<file path="config.mk">
export PLATFORM = asap7
export DESIGN_NAME = irq_pending_latch
export DESIGN_NICKNAME = d
export VERILOG_FILES = /design/src/rtl/irq_pending_latch.sv
export SDC_FILE = /design/constraint.sdc
export NUM_CORES = 1
export LEC_CHECK = 0
export BUFFER_PORTS_ARGS = -buffer_cell BUFx2_ASAP7_75t_R
export CAP_MARGIN = 10
export CORE_ASPECT_RATIO = 1.4
export CORE_MARGIN = 1.2
export CORE_UTILIZATION = 35
export CORNER = BC
export CTS_CLUSTER_DIAMETER = 30
export DETAILED_ROUTE_END_ITERATION = 8
export SKIP_CTS_REPAIR_TIMING = 1
export SLEW_MARGIN = 40
export SYNTH_ARGS = -nofsm -noshare
export SYNTH_HDL_FRONTEND = slang
export SYNTH_SLANG_ARGS = --single-unit
</file>
<file path="constraint.sdc">
# times in ps, capacitances in fF
create_clock -name clk -period 105 [get_ports clk]
set_input_delay 21 -clock clk [delete_from_list [all_inputs] [get_ports clk]]
set_output_delay 21 -clock clk [all_outputs]
set_load 2 [all_outputs]
</file>
<file path="src/rtl/irq_pending_latch.sv">
// rtl/irq_pending_latch.sv - request synchronizer, sticky pending latch and encoder service handshake
module irq_pending_latch #(
    parameter int SYNC_STAGES = 2
) (
    input  logic       clk,
    input  logic       rst,
    input  logic [3:0] req_in,
    input  logic [3:0] mask,
    output logic [3:0] enc_x,
    input  logic [1:0] enc_z,
    input  logic       enc_y,
    output logic       svc_valid,
    output logic [1:0] svc_idx,
    input  logic       svc_ready,
    output logic [3:0] pending,
    output logic [3:0] overrun,
    input  logic       clr_overrun
);

    typedef enum logic {
        IDLE,
        OFFER
    } state_t;

    state_t     state;
    logic [3:0] sync_q [SYNC_STAGES];
    logic [3:0] hist_q;
    logic [3:0] sync_s;
    logic [3:0] req_edge;
    logic [3:0] clr_vec;
    logic [3:0] ovr_set;
    logic       fire;

    assign sync_s   = sync_q[SYNC_STAGES-1];
    assign req_edge = sync_s & ~hist_q;
    assign fire     = (state == OFFER) && svc_ready;
    assign enc_x    = pending & mask;

    always_comb begin
        clr_vec = 4'b0000;
        if (fire) begin
            clr_vec[svc_idx] = 1'b1;
        end
    end

    // A bit being serviced in the same cycle is not counted as lost
    assign ovr_set = req_edge & pending & ~clr_vec;

    always_ff @(posedge clk) begin
        if (rst) begin
            for (int i = 0; i < SYNC_STAGES; i++) begin
                sync_q[i] <= 4'b0000;
            end
            hist_q <= 4'b0000;
        end else begin
            sync_q[0] <= req_in;
            for (int i = 1; i < SYNC_STAGES; i++) begin
                sync_q[i] <= sync_q[i-1];
            end
            hist_q <= sync_s;
        end
    end

    // Clear then set: a fresh edge on the serviced bit keeps it pending
    always_ff @(posedge clk) begin
        if (rst) begin
            pending <= 4'b0000;
            overrun <= 4'b0000;
        end else begin
            pending <= (pending & ~clr_vec) | req_edge;
            if (clr_overrun) begin
                overrun <= ovr_set;
            end else begin
                overrun <= overrun | ovr_set;
            end
        end
    end

    always_ff @(posedge clk) begin
        if (rst) begin
            state     <= IDLE;
            svc_valid <= 1'b0;
            svc_idx   <= 2'b00;
        end else begin
            case (state)
                IDLE: begin
                    if (enc_y) begin
                        svc_idx   <= enc_z;
                        svc_valid <= 1'b1;
                        state     <= OFFER;
                    end
                end
                OFFER: begin
                    if (svc_ready) begin
                        svc_valid <= 1'b0;
                        state     <= IDLE;
                    end
                end
                default: begin
                    svc_valid <= 1'b0;
                    state     <= IDLE;
                end
            endcase
        end
    end

endmodule

</file>
==> flow_metrics.env, run 1 <==
export IMPL_worstReg2RegStart="svc_idx[1]"
export IMPL_drtAntennaViolNets=0
export IMPL_areaGrowthSynthToFinish_pct=42.9
export IMPL_worstMarginPinSlew_ps=47.5
export IMPL_place_worst_setup_slack_ps=-12.1
export IMPL_crit_fanout=2
export IMPL_worst_r2r_setup_slack_ps=-24
export IMPL_maxClockFrequency_mhz=7090
export IMPL_chipWidth_um=7.53
export IMPL_cts_inserted_buffers=3
export IMPL_routed_via_count=893
export IMPL_num_antenna_cells=0
export IMPL_start_kind="flop"
export IMPL_clock_latency_ps=37
export IMPL_max_cap_violations=0
export IMPL_final_setup_skew_ps=4.05
export IMPL_yosysWarnings=1
export IMPL_data_required_time_at_the_worst_endpoint_ps=84
export IMPL_initial_core_util=0.361
export IMPL_synthDominantAreaCellType="DFFHQNx1"
export IMPL_crit_arrival_ps=120
export IMPL_globalRouteOverflowTotal=0
export IMPL_violation_count_after_the_first_detailed_routing_iteration=1
export IMPL_totalWireLength_um=220
export IMPL_final_period_utilization=1.34
export IMPL_worst_slack_setup_final_ps=-36.1
export IMPL_worst_hold_path_type="in -> reg"
export IMPL_run_status="complete, but fails checks"
export IMPL_average_cell_area_after_synthesis_um2=0.138
export IMPL_buffer_ports_inserted=29
export IMPL_grt_first_pass_wirelength_um=348
export IMPL_ys_ff_latch=24
export IMPL_synth_seq_area_share=0.544
export IMPL_ctsLongestPathBuffers=2
export IMPL_final_period_minus_worst_setup_slack_ps=141
export IMPL_postSynthCellCount=93
export IMPL_synth_largest_type_area_fraction=0.544
export IMPL_worstHoldStart="enc_z[1]"
export IMPL_dp_final_hpwl_um=176
export IMPL_cts_root_buffer_cell="BUFx2"
export IMPL_fin_hold_ws_ps=3.29
export IMPL_crit_path_end_kind="primary output"
export IMPL_clk_pin_slew_worst_paths_ps=32
export IMPL_die_height_um=9.58
export IMPL_total_negative_setup_slacks_ps=-450
export IMPL_failing_checks="setup timing"
export IMPL_power_ir_vdd_worst_uv=9240
export IMPL_post_synth_design_cell_area_um2=12.9
export IMPL_crit_path_start="pending[2]"
export IMPL_ys_top_cells_by_area="DFFHQNx1 (54%), NOR2x1 (9.5%), AND2x2 (7.5%)"
export IMPL_globalplace_congestion=0.450
export IMPL_synth_fp_nets=108
export IMPL_numClockSinks=24
export IMPL_unrepaired_setup_endpoints_after_global_routing="true"
export IMPL_die_area_um2=72.1
export IMPL_grtUsageTotal=0.0385
export IMPL_detail_route_vias_per_cell=4.63
export IMPL_netlist_cell_type_count=18
export IMPL_core_rowCount=26
export IMPL_drive_above_1_share=0.539
export IMPL_placeableCoreArea_um2=35.6
export IMPL_power_density_mw_per_mm2=34500
export IMPL_final_setup_viol_count=24
export IMPL_path_class="reg -> out"
export IMPL_io_pins=30
export IMPL_cellInternalPower_uw=469
export IMPL_reg2reg_to="pending[3]"
export IMPL_postLayoutCoreUtil=0.516
export IMPL_cellLeakagePower_uw=0.0113
export IMPL_slew_limit_headroom=0.851
export IMPL_final_hold_violation_count=0
export IMPL_drc=0
export IMPL_p_seq_frac=0.589
export IMPL_critical_path_endpoint="enc_x[2]"
export IMPL_worst_r2r_cell_count=3
export IMPL_grt_start_max_net_pins=15
export IMPL_pwr_share_comb=0.169
export IMPL_final_net_count=157
export IMPL_number_of_global_route_vias_before_repair=838
export IMPL_power_frac_clock=0.242
export IMPL_detail_route_first_pass_iterations=2
export IMPL_cts_tree="done"
export IMPL_slew_violations=0
export IMPL_wire_per_inst_um=1.14
export IMPL_cts_htree_levels=1
export IMPL_power_net_switching_uw=166
export IMPL_report_power_total_uw=635
export IMPL_sw_frac_of_total=0.261
cells in the final DEF, fill, tap and decap left out, drive strengths merged:
| master | instances |
|---|---|
| OR2 | 1 |
| AND2 | 11 |
| BUF | 49 |
| OA21 | 3 |
| AO32 | 6 |
| DFFHQN | 24 |
| OR3 | 3 |
| NAND2 | 3 |
| INV | 19 |
| OAI21 | 2 |
| NOR2 | 14 |
| OR4 | 3 |
| AND4 | 1 |
| OA211 | 2 |
critical path: stages (launching register included):
cell and delay, ps:
DFFHQNx1 43, INVx1 11, AND2x2 16, BUFx3 13
logic make-up after synthesis:
| group | synth area share |
|---|---|
| and+or+nand+nor | 0.251 |
| DFF | 0.544 |
| buffers and inverters | 0.0906 |
| AOI/OAI and AO/OA | 0.114 |
metal layers:
metal / track usage / wire (µm) / vias up
M7: 0 / 0 / -
M6: 0 / 0 / 0
M5: 0.0308 / 17 / 0
M4: 0.0136 / 15 / 22
M3: 0.0778 / 112 / 46
M2: 0.0672 / 74 / 433
M1: - / - / 392
power by group through the flow:
stage	Sequential [µW]	Clock, µW	Combinational, µW
2_1_floorplan	386	0	53.6
3_3_place_gp	387	0	87.9
3_5_place_dp	387	0	88.5
4_1_cts	374	158	88.8
5_1_grt	375	167	113
6_report	374	154	107
area by class of cell:
cell class,count,area (µm²)
inverters,18,0.875
repair buffers,46,3.91
clock buffers,3,0.219
fillers,200,17.2
multi-input cells,49,4.77
flip-flops and latches,24,7.04
well taps,52,1.52
clock inverters,1,0.0729
metrics by stage:
| stage | std cells | cell area, µm² |
|---|---|---|
| after floorplan | 93 | 12.9 |
| after global placement | 179 | 16.9 |
| after detailed placement | 179 | 16.9 |
| after CTS | 183 | 17.2 |
| after global routing | 193 | 18.4 |
| final | 193 | 18.4 |
how the worst min path moves through the flow:
stage / endpoint / slack (ps) / cells after the start
floorplan: sync_q[0][0] / 23 / 1
global placement: sync_q[0][5] / 33 / 1
detailed placement: sync_q[0][4] / 33 / 1
CTS: sync_q[0][3] / -8 / 2
global route: svc_idx[0] / 0.3 / 2
finish: svc_idx[1] / 3 / 2
synthesized netlist by cell type:
master     n
INVx1     15
INVx2      1
OR4x2      1
OA21x2     3
OAI21x1    2
AO32x1     6
INVx4      1
NAND2x1    3
AND4x2     1
NOR2x1    14
OR2x2      1
BUFx6f     2
DFFHQNx1  24
AND2x2    11
OA211x2    2
OR4x1      2
OR3x1      3
INVx3      1
flip-flops by register name, summed over array words and instances (netlist names):
signal     flops
svc_valid      1
sync_q         8
pending        4
svc_idx        2
overrun        4
hist_q         4
state          1
(Power assumes the default switching activity.)
==> run 2, diff against run 1 <==
--- a/config.mk
+++ b/config.mk
@@ -9,10 +9,11 @@
 export CAP_MARGIN = 10
 export CORE_ASPECT_RATIO = 1.4
 export CORE_MARGIN = 1.2
-export CORE_UTILIZATION = 35
+export CORE_UTILIZATION = 45
 export CORNER = BC
 export CTS_CLUSTER_DIAMETER = 30
 export DETAILED_ROUTE_END_ITERATION = 8
+export PLACE_DENSITY = 0.74
 export SKIP_CTS_REPAIR_TIMING = 1
 export SLEW_MARGIN = 40
 export SYNTH_ARGS = -nofsm -noshare
==> flow_metrics.env, run 2 (same netlist as run 1, synthesis figures left out) <==
export IMPL_final_hold_violation_count=0
export IMPL_start_kind="flop"
export IMPL_critical_path_cell_count=3
export IMPL_worst_r2r_cell_count=3
export IMPL_hold_depth=2
export IMPL_totalWireLength_um=229
export IMPL_slew_violations=0
export IMPL_cts_tree="done"
export IMPL_wire_per_inst_um=1.24
export IMPL_grtUsageTotal=0.0478
export IMPL_wl_m3_um=113
export IMPL_clk_pin_slew_worst_paths_ps=30
export IMPL_cp_common_cell="BUFx6f"
export IMPL_m4WireLength_um=19
export IMPL_ctsLongestPathBuffers=2
export IMPL_total_negative_setup_slacks_ps=-446
export IMPL_grt_first_pass_wirelength_um=372
export IMPL_cts_inserted_buffers=3
export IMPL_dp_final_hpwl_um=183
export IMPL_cts_htree_levels=1
export IMPL_final_period_utilization=1.37
export IMPL_cp_buffers_inverters=3
export IMPL_buffer_ports_inserted=29
export IMPL_path_class="reg -> out"
export IMPL_fillerInstances=153
export IMPL_violation_count_after_the_first_detailed_routing_iteration=9
export IMPL_crit_arrival_ps=123
export IMPL_areaGrowthSynthToFinish_pct=43.0
export IMPL_placed_cell_area_um2=16.8
export IMPL_detail_route_first_pass_iterations=3
export IMPL_layout_common_cells="BUFx2 (22), DFFHQNx1 (21), BUFx3 (20)"
export IMPL_cellLeakagePower_uw=0.0116
export IMPL_globalplace_congestion=0.471
export IMPL_data_required_time_at_the_worst_endpoint_ps=84
export IMPL_final_setup_skew_ps=2.65
export IMPL_globalRouteOverflowTotal=0
export IMPL_maxClockFrequency_mhz=6970
export IMPL_power_density_mw_per_mm2=34800
export IMPL_num_antenna_cells=0
export IMPL_placeableCoreArea_um2=26.3
export IMPL_numClockSinks=24
export IMPL_die_height_um=8.73
export IMPL_final_setup_viol_count=25
export IMPL_drive_above_1_share=0.539
export IMPL_path_delay_family="flip-flops"
export IMPL_routed_via_count=895
export IMPL_io_pins=30
export IMPL_run_status="complete, but fails checks"
export IMPL_drtAntennaViolNets=0
export IMPL_failing_checks="setup timing"
export IMPL_slowest_delay_ps=55
export IMPL_slew_limit_headroom=0.849
export IMPL_flip_flop_count_of_the_largest_register_all_copies_and_words_added=8
export IMPL_critical_path_slowest_cell="DFFHQNx2"
export IMPL_report_power_total_uw=641
export IMPL_chipWidth_um=6.92
export IMPL_crit_path_end_kind="primary output"
export IMPL_power_ir_vdd_worst_uv=16800
export IMPL_clock_latency_ps=36
export IMPL_drc=0
export IMPL_initial_core_util=0.489
export IMPL_crit_fanout=4
export IMPL_final_period_minus_worst_setup_slack_ps=144
export IMPL_largest_register_by_flop_count="sync_q"
export IMPL_route_layer_m2_wl_um=81
export IMPL_cp_cell_sequence="INVx4 > BUFx6f > BUFx6f"
export IMPL_detail_route_vias_per_cell=4.84
export IMPL_worst_hold_path_type="in -> reg"
export IMPL_die_area_um2=60.4
export IMPL_worst_r2r_setup_slack_ps=-15
export IMPL_cts_root_buffer_cell="BUFx2"
export IMPL_layout_cell_area_non_filler_um2=18.4
export IMPL_final_net_count=157
export IMPL_fin_hold_ws_ps=2.45
export IMPL_worst_slack_setup_final_ps=-38.5
export IMPL_unrepaired_setup_endpoints_after_global_routing="true"
export IMPL_layout_cells_most_common="BUFx2"
export IMPL_worstMarginPinSlew_ps=48.5
export IMPL_number_of_global_route_vias_before_repair=927
export IMPL_grt_start_max_net_pins=15
export IMPL_core_rowCount=22
export IMPL_max_cap_violations=0
## run 2: cell types whose count changed in the layout (fill, tap and decap cells not counted)
cell    change
BUFx2       -1
BUFx3       -3
BUFx6f      +4
## run 2: area by class of cell
cell class / count / area, µm² / area share
Sequential cell: 24 / 7.04 / 0.382
Multi-Input combinational cell: 49 / 4.77 / 0.259
Clock inverter: 1 / 0.0729 / 0.00396
Timing Repair Buffer: 46 / 4.16 / 0.226
Clock buffer: 3 / 0.219 / 0.0119
Tap cell: 44 / 1.28 / 0.0697
Inverter: 18 / 0.875 / 0.0475
## run 2: report_power, final
part	internal (µW)	leakage, µW	switching, µW
Combinational	69.2	0.00739	46.0
Clock	44.8	0.000179	108
Sequential	360	0.00402	12.7
Total	474	0.0116	167
## run 2: final timing paths
check | start | end
setup / recovery | svc_idx[1] | svc_idx[1]
setup reg to reg | svc_idx[0] | pending[3]
hold reg to reg | sync_q[0][0] | sync_q[0][4]
hold / removal | enc_z[0] | svc_idx[0]
## run 2: stage by stage
step	util	setup slack, ps	instances
3_5_place_dp	0.640	-9.01	172
6_report	0.700	-38.5	185
4_1_cts	0.651	-42.6	176
5_1_grt	0.700	-43.1	185
3_3_place_gp	0.640	-7.41	172
2_1_floorplan	-	-8.11	93
## run 2: routing by layer
layer	up-vias	GRT usage	part of all wire
M7	-	0	0
M6	0	0	0
M5	0	0.0277	0.066
M4	16	0.0249	0.083
M3	47	0.0996	0.49
M2	440	0.0812	0.35
M1	392	-	-
==> run 3, diff against run 2 <==
--- a/config.mk
+++ b/config.mk
@@ -5,15 +5,16 @@
 export SDC_FILE = /design/constraint.sdc
 export NUM_CORES = 1
 export LEC_CHECK = 0
+export ABC_AREA = 1
 export BUFFER_PORTS_ARGS = -buffer_cell BUFx2_ASAP7_75t_R
 export CAP_MARGIN = 10
 export CORE_ASPECT_RATIO = 1.4
 export CORE_MARGIN = 1.2
-export CORE_UTILIZATION = 45
+export CORE_UTILIZATION = 47
 export CORNER = BC
-export CTS_CLUSTER_DIAMETER = 30
+export CTS_CLUSTER_DIAMETER = 15
 export DETAILED_ROUTE_END_ITERATION = 8
-export PLACE_DENSITY = 0.74
+export PLACE_DENSITY = 0.76
 export SKIP_CTS_REPAIR_TIMING = 1
 export SLEW_MARGIN = 40
 export SYNTH_ARGS = -nofsm -noshare
==> flow_metrics.env, run 3 <==
export IMPL_run_status="complete, but fails checks"
export IMPL_failing_checks="setup timing"
export IMPL_chipWidth_um=7.05
export IMPL_fraction_of_the_mapped_netlist_area_in_simple_logic_gates=0.312
export IMPL_maxUsedRoutingLayer="M5"
export IMPL_initial_core_util=0.499
export IMPL_detail_route_first_pass_iterations=2
export IMPL_final_setup_skew_ps=2.15
export IMPL_crit_path_end_kind="primary output"
export IMPL_worst_hold_path_type="in -> reg"
export IMPL_numClockSinks=24
export IMPL_m4WireLength_um=18
export IMPL_dominant_combinational_cell_family_by_area_after_synthesis="simple AND/OR/NAND/NOR gates"
export IMPL_globalRouteOverflowTotal=0
export IMPL_ys_ff_latch=24
export IMPL_crit_arrival_ps=120
export IMPL_fin_hold_ws_ps=5.25
export IMPL_sw_frac_of_total=0.256
export IMPL_synth_adder_area_share=0
export IMPL_pwr_share_comb=0.188
export IMPL_max_cap_violations=0
export IMPL_power_net_switching_uw=169
export IMPL_power_ir_vdd_worst_uv=15300
export IMPL_worst_slack_setup_final_ps=-36.4
export IMPL_final_period_minus_worst_setup_slack_ps=141
export IMPL_data_required_time_at_the_worst_endpoint_ps=84
export IMPL_clock_latency_ps=35
export IMPL_final_hold_violation_count=0
export IMPL_netlist_cell_type_count=15
export IMPL_drtAntennaViolNets=0
export IMPL_cts_htree_levels=1
export IMPL_synth_xor_area_share=0
export IMPL_areaGrowthSynthToFinish_pct=47.0
export IMPL_ys_top_cells_by_area="DFFHQNx1 (49%), NAND2x1 (12%), NOR2x1 (10%)"
export IMPL_buffer_ports_inserted=29
export IMPL_crit_path_start="svc_idx[0]"
export IMPL_start_kind="flop"
export IMPL_slew_limit_headroom=0.893
export IMPL_drc=0
export IMPL_critical_path_endpoint="svc_idx[0]"
export IMPL_wire_per_inst_um=1.10
export IMPL_worst_r2r_setup_slack_ps=-20
export IMPL_final_setup_viol_count=25
export IMPL_routed_via_count=992
export IMPL_cts_inserted_buffers=3
export IMPL_ctsLongestPathBuffers=2
export IMPL_grt_start_max_net_pins=14
export IMPL_crit_fanout=3
export IMPL_postSynthCellCount=110
export IMPL_power_frac_clock=0.251
export IMPL_critical_path_slowest_cell="DFFHQNx2"
export IMPL_violation_count_after_the_first_detailed_routing_iteration=9
export IMPL_final_period_utilization=1.35
export IMPL_placeableCoreArea_um2=28.5
export IMPL_detail_route_vias_per_cell=4.57
export IMPL_num_antenna_cells=0
export IMPL_clk_pin_slew_worst_paths_ps=29
export IMPL_cts_tree="done"
export IMPL_average_cell_area_after_synthesis_um2=0.129
export IMPL_totalWireLength_um=238
export IMPL_worstMarginPinSlew_ps=34.1
export IMPL_yosysMostFrequentCell="DFFHQNx1"
export IMPL_number_of_global_route_vias_before_repair=960
export IMPL_grt_first_pass_wirelength_um=376
export IMPL_synth_compound_gate_area_share=0.105
export IMPL_layout_common_cells="BUFx3 (36), BUFx2 (22), DFFHQNx1 (22)"
export IMPL_globalplace_congestion=0.489
export IMPL_cp_cell_sequence="INVx2 > BUFx3 > BUFx6f"
export IMPL_grtUsageTotal=0.0473
export IMPL_worstReg2RegStart="svc_idx[0]"
export IMPL_wl_m3_um=121
export IMPL_drive_above_1_share=0.509
export IMPL_unrepaired_setup_endpoints_after_global_routing="true"
export IMPL_dp_final_hpwl_um=186
export IMPL_postSynth_asyncResetShare=0
export IMPL_route_layer_m2_wl_um=86
export IMPL_yosysWarnings=1
export IMPL_power_density_mw_per_mm2=31500
export IMPL_layout_cells_most_common="BUFx3"
export IMPL_io_pins=30
export IMPL_worst_r2r_cell_count=5
export IMPL_post_synth_design_cell_area_um2=14.2
export IMPL_synth_largest_type_area_fraction=0.492
export IMPL_die_height_um=8.91
export IMPL_synth_seq_area_share=0.492
export IMPL_cellInternalPower_uw=490
export IMPL_synth_main_ff_cell="DFFHQNx1"
export IMPL_synthDominantAreaCellType="DFFHQNx1"
export IMPL_slowest_delay_ps=50
export IMPL_reg2reg_to="pending[0]"
export IMPL_die_area_um2=62.8
export IMPL_path_class="reg -> out"
export IMPL_cts_root_buffer_cell="BUFx2"
export IMPL_core_rowCount=23
export IMPL_largest_register_by_flop_count="sync_q"
export IMPL_flip_flop_count_of_the_largest_register_all_copies_and_words_added=8
export IMPL_final_net_count=187
export IMPL_total_negative_setup_slacks_ps=-500
export IMPL_synth_top_cells_by_count="DFFHQNx1 (24), NAND2x1 (20), NOR2x1 (17), INVx1 (16)"
export IMPL_maxClockFrequency_mhz=7070
export IMPL_synth_fp_nets=125
export IMPL_cellLeakagePower_uw=0.0139
export IMPL_slew_violations=0
export IMPL_p_seq_frac=0.561
## run 3: kinds of logic after synthesis
| kind of cell | after synthesis |
|---|---|
| flops | 24 |
| compound gates | 13 |
| buf+inv | 23 |
| simple gates | 50 |
## run 3: power by group through the flow
stage                     logic (µW)  registers [µW]  clock network (µW)
final                            124             369                 165
after detailed placement        97.2             383                   0
after global routing             130             370                 177
after floorplan                 62.4             382                   0
after global placement          95.8             382                   0
after CTS                       97.5             370                 168
## run 3: worst min-delay path by stage
stage	from	endpoint	slack, ps	depth (start not counted)
final	req_in[1]	sync_q[0][1]	5	3
after global routing	req_in[0]	sync_q[0][0]	4	3
after CTS	req_in[3]	sync_q[0][3]	-7	2
after detailed placement	sync_q[0][1]	sync_q[0][5]	34	1
after global placement	sync_q[0][0]	sync_q[0][4]	33	1
after floorplan	enc_y	state	23	2
## run 3: area by class of cell
type	count	area, µm²
Clock buffer	4	0.335
Multi-Input combinational cell	63	5.92
Inverter	20	1.01
Fill cell	150	7.61
Tap cell	46	1.34
Timing Repair Buffer	60	5.26
Sequential cell	24	7.03
## run 3: routing by layer
layer | global-route usage | up-vias
M7 | 0 | -
M6 | 0 | 0
M5 | 0.0250 | 0
M4 | 0.0191 | 17
M3 | 0.101 | 43
M2 | 0.0851 | 489
M1 | - | 443
## run 3: stage by stage
step           utilization  worst slack, ps  total power, µW  cells  area (µm²)
2_1_floorplan            -            -10.2              444    110        14.2
3_3_place_gp         0.646            -8.80              478    194        18.4
3_5_place_dp         0.646            -11.4              480    194        18.4
4_1_cts              0.657            -46.1              635    198        18.7
5_1_grt              0.733            -41.6              677    217        20.9
6_report             0.733            -36.4              658    217        20.9
## run 3: worst max-delay path, delay by kind of cell (launching register included)
kind	cells	cell delay [ps]
flops	1	50
buf+inv	3	34
